--- src/rtl/ro_scan_ctrl.sv ---
// ---------------------------------------------------------------------------
// ro_scan_ctrl
//
// Measurement sequencer that owns one external up/down counter and shares it
// between NUM_RO ring-oscillator pulse sources. For each oscillator in turn it
// clears the counter, gates that oscillator onto the up input and the
// reference pulse onto the down input for WINDOW cycles, lets the last gated
// pulse land, captures the net count and moves on to the next oscillator.
//
// Ports:
//   clk           system clock, all logic on posedge
//   reset         synchronous, active-high reset
//   start         begin a scan of oscillators 0..NUM_RO-1 (ignored when busy)
//   cont          sampled at the end of the last step; 1 restarts at sel 0
//   abort         stop the scan and return to IDLE
//   ro_pulse      single-cycle synchronized oscillator edge pulses
//   ref_pulse     single-cycle synchronized reference edge pulse
//   cnt_value     current counter output
//   cnt_reset     counter reset drive
//   cnt_up        counter up_in drive
//   cnt_down      counter down_in drive
//   sel           oscillator currently being measured
//   busy          high in every state except IDLE
//   result        captured count
//   result_sel    oscillator index of result
//   result_valid  one-cycle pulse, result/result_sel valid
//   scan_done     one-cycle pulse after the last oscillator is captured
//   result_ovf    (RO_SCAN_OVF_EN only) captured net count fell outside
//                 0..2^CNT_W-1, valid with result_valid
//
// Optional feature macro: RO_SCAN_OVF_EN
// ---------------------------------------------------------------------------
module ro_scan_ctrl #(
    parameter int NUM_RO = 4,
    parameter int SEL_W  = 2,
    parameter int WINDOW = 255,
    parameter int CNT_W  = 8
) (
    input  logic              clk,
    input  logic              reset,
    input  logic              start,
    input  logic              cont,
    input  logic              abort,
    input  logic [NUM_RO-1:0] ro_pulse,
    input  logic              ref_pulse,
    input  logic [CNT_W-1:0]  cnt_value,
    output logic              cnt_reset,
    output logic              cnt_up,
    output logic              cnt_down,
    output logic [SEL_W-1:0]  sel,
    output logic              busy,
    output logic [CNT_W-1:0]  result,
    output logic [SEL_W-1:0]  result_sel,
    output logic              result_valid,
    output logic              scan_done
`ifdef RO_SCAN_OVF_EN
    ,
    output logic              result_ovf
`endif
);

    typedef enum logic [2:0] {
        IDLE,
        CLEAR,
        COUNT,
        SETTLE,
        CAPTURE,
        NEXT
    } state_t;

    localparam logic [15:0]      WIN_LOAD = 16'(WINDOW - 1);
    localparam logic [SEL_W-1:0] SEL_LAST = SEL_W'(NUM_RO - 1);

    state_t      state;
    logic [15:0] timer;   // COUNT window, then reused for the 2-cycle SETTLE
    logic        ro_sel;

    assign ro_sel = ro_pulse[sel];

    // NOTE: every register here is sequential state, so all assignments are
    // non-blocking; blocking writes would let later statements see the new
    // value within the same edge and break the registered-output timing.
    always_ff @(posedge clk) begin
        if (reset) begin
            state        <= IDLE;
            timer        <= '0;
            cnt_reset    <= 1'b0;
            cnt_up       <= 1'b0;
            cnt_down     <= 1'b0;
            sel          <= '0;
            busy         <= 1'b0;
            result       <= '0;
            result_sel   <= '0;
            result_valid <= 1'b0;
            scan_done    <= 1'b0;
        end else begin
            // NOTE: pulse outputs default low every cycle, so each branch
            // below only has to name the single cycle in which it fires.
            cnt_reset    <= 1'b0;
            result_valid <= 1'b0;
            scan_done    <= 1'b0;

            if (abort && state != IDLE) begin
                // sel and result deliberately hold for post-mortem readout
                state    <= IDLE;
                busy     <= 1'b0;
                cnt_up   <= 1'b0;
                cnt_down <= 1'b0;
            end else begin
                case (state)
                    IDLE: begin
                        if (start && !abort) begin
                            state     <= CLEAR;
                            sel       <= '0;
                            busy      <= 1'b1;
                            cnt_reset <= 1'b1;
                        end
                    end
                    CLEAR: begin
                        timer    <= WIN_LOAD;
                        cnt_up   <= 1'b0;
                        cnt_down <= 1'b0;
                        state    <= COUNT;
                    end
                    COUNT: begin
                        // Coincident edges cancel so the counter never sees
                        // both drives at once.
                        cnt_up   <= ro_sel & ~ref_pulse;
                        cnt_down <= ref_pulse & ~ro_sel;
                        if (timer == '0) begin
                            timer <= 16'd1;
                            state <= SETTLE;
                        end else begin
                            timer <= timer - 16'd1;
                        end
                    end
                    SETTLE: begin
                        cnt_up   <= 1'b0;
                        cnt_down <= 1'b0;
                        if (timer == '0) begin
                            state <= CAPTURE;
                        end else begin
                            timer <= timer - 16'd1;
                        end
                    end
                    CAPTURE: begin
                        result       <= cnt_value;
                        result_sel   <= sel;
                        result_valid <= 1'b1;
                        state        <= NEXT;
                    end
                    NEXT: begin
                        if (sel != SEL_LAST) begin
                            sel       <= sel + SEL_W'(1);
                            cnt_reset <= 1'b1;
                            state     <= CLEAR;
                        end else begin
                            scan_done <= 1'b1;
                            if (cont) begin
                                sel       <= '0;
                                cnt_reset <= 1'b1;
                                state     <= CLEAR;
                            end else begin
                                busy  <= 1'b0;
                                state <= IDLE;
                            end
                        end
                    end
                    default: begin
                        busy  <= 1'b0;
                        state <= IDLE;
                    end
                endcase
            end
        end
    end

`ifdef RO_SCAN_OVF_EN
    // Two's-complement shadow of the net count, two bits wider than the
    // counter so that wrap-around in the real counter remains detectable.
    logic [CNT_W+1:0] shadow;

    always_ff @(posedge clk) begin
        if (reset) begin
            shadow     <= '0;
            result_ovf <= 1'b0;
        end else begin
            // Follows the same registered drives the counter sees.
            if (state == CLEAR) begin
                shadow <= '0;
            end else if (cnt_up) begin
                shadow <= shadow + (CNT_W + 2)'(1);
            end else if (cnt_down) begin
                shadow <= shadow - (CNT_W + 2)'(1);
            end

            // Negative (sign bit) or >= 2^CNT_W (next bit up while positive).
            if (state == CAPTURE && !abort) begin
                result_ovf <= shadow[CNT_W+1] | shadow[CNT_W];
            end
        end
    end
`endif

endmodule

--- config.mk ---
export PLATFORM = asap7
export DESIGN_NAME = ro_scan_ctrl
export DESIGN_NICKNAME = d
export VERILOG_FILES = /design/src/rtl/ro_scan_ctrl.sv
export SDC_FILE = /design/constraint.sdc
export NUM_CORES = 1
export LEC_CHECK = 0
export ABC_AREA = 1
export BUFFER_PORTS_ARGS = -buffer_cell BUFx2_ASAP7_75t_R
export CAP_MARGIN = 0
export CORE_AREA = 1 1 9 9.2
export CORNER = WC
export CTS_BUF_LIST = BUFx2_ASAP7_75t_R
export DETAILED_ROUTE_END_ITERATION = 6
export DIE_AREA = 0 0 10 10.2
export MAX_ROUTING_LAYER = M5
export PLACE_DENSITY_LB_ADDON = 0.3
export SLEW_MARGIN = 30
export SYNTH_ARGS = -nofsm -noshare
export SYNTH_HDL_FRONTEND = slang
export SYNTH_SLANG_ARGS = --single-unit
export TNS_END_PERCENT = 10
--- constraint.sdc ---
# times in ps, capacitances in fF
create_clock -name clk -period 760 [get_ports clk]
set_input_delay 114 -clock clk [delete_from_list [all_inputs] [get_ports clk]]
set_output_delay 114 -clock clk [all_outputs]
set_load 0.5 [all_outputs]
==> impl_metrics.tcl, run 1 <==
set metrics [dict create \
    status "completed" \
    crit_start "timer[0]$_SDFFE_PP0P_" \
    synth_top_area_share_pct 32.19 \
    period_needed_ps 494.1 \
    syn_inst 286 \
    final_cell_mix "INVx1, BUFx2, NAND2x1" \
    min_path_type "in2reg" \
    grt_pass1_vias 2170 \
    holdCritStartpoint "reset" \
    grt_start_max_net_pins 16 \
    cp_max_fo 9 \
    cts_sinks 37 \
    worstPathCellList "NAND2x2, NOR2x2, AND2x2, NAND2x2, OAI21x1, BUFx4f, BUFx6f, BUFx3, OR2x2, AOI21x1" \
    core_um2 64.30 \
    cp-end-kind "register" \
    wl_m3_um 252 \
    fin_worst_hold_slack_ps 70.43 \
    worst_slew_pin_slew_ps 176.2 \
    criticalPathCategory "reg2reg" \
    power.density_mw_per_mm2 3372 \
    slew_violations 0 \
    finalHoldViolCount 0 \
    peakVddDrop_uv 845.4 \
    drt_iter0_markers 40 \
    syn_to_final_growth_pct 12.40 \
    syn_area_um2 33.52 \
    ys_top_cells_by_area "DFFHQNx1, NAND2x1, AOI21x1" \
    grt_usage_pct 9.036 \
    hold_buffers 0 \
    drive_gt1_share_pct 29.25 \
    cp.depth 10 \
    synth.distinct_cells 26 \
    diodes 0 \
    cts_buffers 5 \
    first_pass_iters 2 \
    nNetsFinal 335 \
    setup_viol 0 \
    min_period_over_period_pct 65.01 \
    ioPinCount 36 \
    cts_resized 0 \
    ant_nets 0 \
    dp_hpwl_um 425.9 \
    cpPeakStageDelay_ps 116 \
    yosysTopAreaCell "DFFHQNx1" \
    vias_per_cell 5.963 \
    synth_nets 304 \
    maxSlewHeadroom_pct 44.93 \
    ys_seq_area_share_pct 32.19 \
    die_w_um 10 \
    fmax_ghz 2.024 \
    die_h_um 10.20 \
    rows 30 \
    finalPower_mw 0.1270 \
    grt_overflow 0 \
    cp_top_family "simple AND/OR/NAND/NOR gates" \
    clkLatencyLatePin_ps 80 \
    path_common_cell "NAND2x2" \
    tns_ps 0 \
    hold_depth 2 \
    dieArea_um2 102.0 \
    startpoint_type "register" \
    cp_slowest_cell "DFFHQNx1" \
    nFillCells 357 \
    drc 0 \
    place_congestion 0.6036 \
    post-cts-setup-buffers 0 \
    p_leak_nw 473.5 \
    cts_tree "done" \
    clockBufferDepth 2 \
    m2_length_um 216 \
    synth-seq-cells 37 \
    critPathArrivalTime_ps 550 \
    vias 2254 \
    path_clk_slew_ps 53 \
    grt_first_pass_wirelength_um 924 \
    io_buffers 35 \
    rsz0062_at_grt "false" \
    post_drt_wl_per_cell_um 1.386 \
    totalWireLength_um 524 \
    cp_data_required_time_ps 816 \
    layout_commonest_cell "INVx1" \
    fin_skew_ps 8.048 \
    drv_cap 0 \
    syn_area_per_cell_um2 0.1172 \
    r2r_cells 10 \
    synth_warnings 1 \
    timing.rr.start "timer[0]$_SDFFE_PP0P_" \
    cts-root-buf "BUFx2" \
    htreeDepth 2 \
    initial_utilization_pct 52.13 \
    crit_buf_inv 3 \
    m4_length_um 34 \
]
-- power breakdown --
part           switching, mW  internal [mW]
Clock                 0.0154        0.00647
Sequential           0.00255         0.0492
Combinational         0.0329         0.0201
Total                 0.0508         0.0758
-- final timing paths --
check,endpoint,slack (ps)
hold / removal,timer[2]$_SDFFE_PP0P_,70
hold reg to reg,busy$_SDFFE_PP0P_,97
setup / recovery,timer[10]$_SDFFE_PP0P_,266
setup reg to reg,timer[10]$_SDFFE_PP0P_,266
-- layer usage --
layer  part of all wire, %  vias to the layer above  GRT usage (%)
M1                       -                      956              -
M2                      41                     1187          14.91
M3                      48                       86          13.98
M4                     6.5                       25          2.284
M5                     3.6                        0          2.571
M6                       0                        0              -
M7                       0                        -              -
-- synthesized netlist by cell type --
| cell | instances |
|---|---|
| BUFx2 | 15 |
| NAND2x1 | 38 |
| INVx2 | 1 |
| AND2x2 | 4 |
| OA21x2 | 8 |
| NAND3x1 | 6 |
| OAI21x1 | 19 |
| AO21x1 | 8 |
| INVx3 | 1 |
| AND3x1 | 10 |
| BUFx4f | 2 |
| AOI21x1 | 28 |
| NAND2x2 | 3 |
| INVx1 | 50 |
| OR2x4 | 3 |
| OR3x1 | 2 |
| AND3x4 | 1 |
| OR2x2 | 2 |
| XOR2x2 | 5 |
| NOR3x1 | 2 |
| NOR2x2 | 2 |
| OA211x2 | 12 |
| DFFHQNx1 | 37 |
| BUFx6f | 1 |
| BUFx3 | 1 |
| NOR2x1 | 25 |
-- logic make-up (layout without fill, tap and decap cells) --
logic type                after synthesis  in the layout  share of synthesized area, %
xor gates and xnor gates                5              5                         2.392
and+or+nand+nor                        98             98                         28.80
DFF                                    37             37                         32.19
buffers and inverters                  71            103                         11.57
AOI/OAI and AO/OA                      75             75                         25.05
-- final cells by class --
type | instances | area, um2 | area share, %
multi-input cells | 178 | 18.85 | 50.04
flip-flops and latches | 37 | 10.79 | 28.64
repair buffers | 43 | 3.397 | 9.017
inverters | 52 | 2.318 | 6.153
well taps | 60 | 1.750 | 4.644
clock buffers | 5 | 0.3645 | 0.9675
clock inverters | 3 | 0.2041 | 0.5418
-- stage by stage --
stage          worst slack [ps]  instances  util (%)  cell area, um2
2_1_floorplan             324.3        286         -           33.52
3_3_place_gp              238.4        362     56.39           36.26
3_5_place_dp              276.4        370     57.71           37.11
4_1_cts                   264.6        378     58.59           37.67
5_1_grt                   246.5        378     58.59           37.67
6_report                  265.9        378     58.59           37.67
-- flip-flops by register name (all words and copies together) (netlist names) --
register	cells
scan_done	1
cnt_up	1
timer	16
result_sel	2
state	3
result_valid	1
busy	1
sel	2
cnt_down	1
result	8
cnt_reset	1
No activity file was read; power rests on OpenSTA's default activity.
==> run 2, diff against run 1 <==
Settings changed: ABC_AREA 1 to 0, CORE_AREA 1 1 9 9.2 to 1 1 8.5 8.7, DIE_AREA 0 0 10 10.2 to 0 0 9.5 9.7.
Clock period 760 ps to 520 ps, I/O delays scaled along.
==> impl_metrics.tcl, run 2 <==
set metrics [dict create \
    final_cell_mix "BUFx2, DFFHQNx1, INVx1" \
    maxSlewHeadroom_pct 50.08 \
    die_h_um 9.700 \
    criticalPathCategory "reg2reg" \
    fin_skew_ps 8.171 \
    grt_pass1_vias 1921 \
    totalWireLength_um 486 \
    period_needed_ps 468.2 \
    setup_viol 0 \
    cp_max_fo 10 \
    nNetsFinal 287 \
    initial_utilization_pct 52.92 \
    layout_commonest_cell "BUFx2" \
    yosys-top-cells-count "DFFHQNx1, INVx1, BUFx2" \
    cp_data_required_time_ps 576 \
    io_buffers 35 \
    cp-end-kind "register" \
    slew_violations 0 \
    grt_start_max_net_pins 21 \
    worst_slew_pin_slew_ps 159.7 \
    drc 0 \
    drive_gt1_share_pct 35.93 \
    syn_to_final_growth_pct 9.976 \
    ys_seq_area_share_pct 36.19 \
    peakVddDrop_uv 2401 \
    synthArstFlopShare_pct 0 \
    min_period_over_period_pct 90.04 \
    path_clk_slew_ps 56 \
    finalPower_mw 0.2723 \
    grt_first_pass_wirelength_um 831 \
    synth_comb_area_leader "simple AND/OR/NAND/NOR gates" \
    cts_sinks 37 \
    ioPinCount 36 \
    synth_warnings 1 \
    place_congestion 0.5585 \
    nFillCells 318 \
    dpl_cell_area_um2 32.22 \
    synth.distinct_cells 29 \
    cts_tree "done" \
    fmax_ghz 2.136 \
    critPathArrivalTime_ps 524 \
    drt_iter0_markers 12 \
    vias_per_cell 6.248 \
    die_w_um 9.500 \
    ant_nets 0 \
    reg_top3 "timer: 16 flops, result: 8 flops, state: 3 flops" \
    yosys_most_used_dff "DFFHQNx1" \
    ys_top_cells_by_area "DFFHQNx1, NAND2x1, OA211x2" \
    htreeDepth 2 \
    post_drt_wl_per_cell_um 1.491 \
    fin_ws_ps 51.80 \
    cts-root-buf "BUFx2" \
    dp_hpwl_um 360.6 \
    post-route-util_pct 58.20 \
    cts_resized 0 \
    rows 28 \
    startpoint_type "register" \
    clockBufferDepth 2 \
    largest_reg_flops 16 \
    register_area_um2 10.79 \
    top_register "timer" \
    syn_inst 249 \
    vias 2037 \
    finalHoldViolCount 0 \
    min_path_type "in2reg" \
    core_um2 56.34 \
    dieArea_um2 92.15 \
    synth-seq-cells 37 \
    dpl_worst_slack_ps 63.37 \
    p_leak_nw 423.0 \
    synth_most_common_cell "DFFHQNx1" \
    post-cts-setup-buffers 0 \
    tns_ps 0 \
    synth_nets 267 \
    power.density_mw_per_mm2 8305 \
    first_pass_iters 3 \
    grt_usage_pct 8.667 \
    multi_input_area_um2 15.09 \
    cts_buffers 5 \
    synth_fa_ha_area_share_pct 0 \
    clkLatencyLatePin_ps 78 \
    synth_compound_area_share_pct 23.23 \
    syn_area_um2 29.82 \
    fin_area_um2 32.79 \
    drv_cap 0 \
    hold_buffers 0 \
    synth_top_area_share_pct 36.19 \
    syn_area_per_cell_um2 0.1197 \
    synth_xor_area_share_pct 1.663 \
    diodes 0 \
    rsz0062_at_grt "false" \
    grt_overflow 0 \
    yosysTopAreaCell "DFFHQNx1" \
    status "completed" \
    yosys.area_share.simple_pct 25.72 \
]
==> run 2: changes by cell type in the layout (fill, tap and decap cells not counted), moves of 6 or more <==
| cell | before | now |
|---|---|---|
| INVx1 | 50 | 36 |
| AOI21x1 | 28 | 8 |
| NOR2x1 | 25 | 5 |
| BUFx2 | 40 | 48 |
| AND4x1 | 0 | 11 |
| OR3x1 | 2 | 8 |
| OR4x1 | 0 | 6 |
| NAND2x1 | 38 | 23 |
| OAI21x1 | 19 | 7 |
==> run 2: final cells by class <==
| class | count | share of cell area (%) |
|---|---|---|
| clock buffers | 5 | 1.112 |
| clock inverters | 3 | 0.6225 |
| inverters | 36 | 4.802 |
| multi-input cells | 146 | 46.02 |
| flip-flops and latches | 37 | 32.90 |
| well taps | 56 | 4.980 |
| repair buffers | 43 | 9.560 |
==> run 2: cell families (layout without fill, tap and decap cells) <==
family,Yosys count,count (layout)
flip-flops,37,37
XOR/XNOR,3,3
buffers and inverters,66,87
AO/OA/AOI/OAI,62,62
AND/OR/NAND/NOR,81,81
==> run 2: critical path: stages, from the launching register on <==
cell      delay [ps]
DFFHQNx1         129
XNOR2x1           52
OR3x1             68
OAI21x1           78
BUFx2             62
NAND2x1           18
AO32x1            36
==> run 2: power breakdown <==
part           total, mW  switching [mW]  leakage, nW  internal (mW)
clock network     0.0317          0.0222         7.54        0.00947
registers         0.0979          0.0110         95.4         0.0868
logic              0.143          0.0769          320         0.0656
total              0.272           0.110          423          0.162
==> run 2: path summary, 6_finish.rpt <==
path,start,slack (ps),cells after the start,end
hold / removal,reset,23,2,sel[1]$_SDFFE_PP0P_
hold reg to reg,timer[11]$_SDFFE_PP0P_,87,1,timer[11]$_SDFFE_PP0P_
setup reg to reg,state[0]$_SDFFE_PP0P_,52,6,timer[4]$_SDFFE_PP0P_
setup / recovery,state[0]$_SDFFE_PP0P_,52,6,timer[4]$_SDFFE_PP0P_
==> run 2: metrics by stage <==
step	instances	hold WS (ps)
after floorplan	249	81.77
after global placement	318	87.10
after detailed placement	318	87.82
after CTS	326	23.05
after global routing	326	20.32
final	326	22.73
==> run 2: routing by layer <==
| layer | vias up | wire, um | global-route usage [%] |
|---|---|---|---|
| M1 | 871 | - | - |
| M4 | 23 | 32 | 2.162 |
| M2 | 1064 | 206 | 15.43 |
| M6 | 0 | 0 | - |
| M5 | 0 | 15 | 2.201 |
| M7 | - | 0 | - |
| M3 | 79 | 231 | 12.76 |
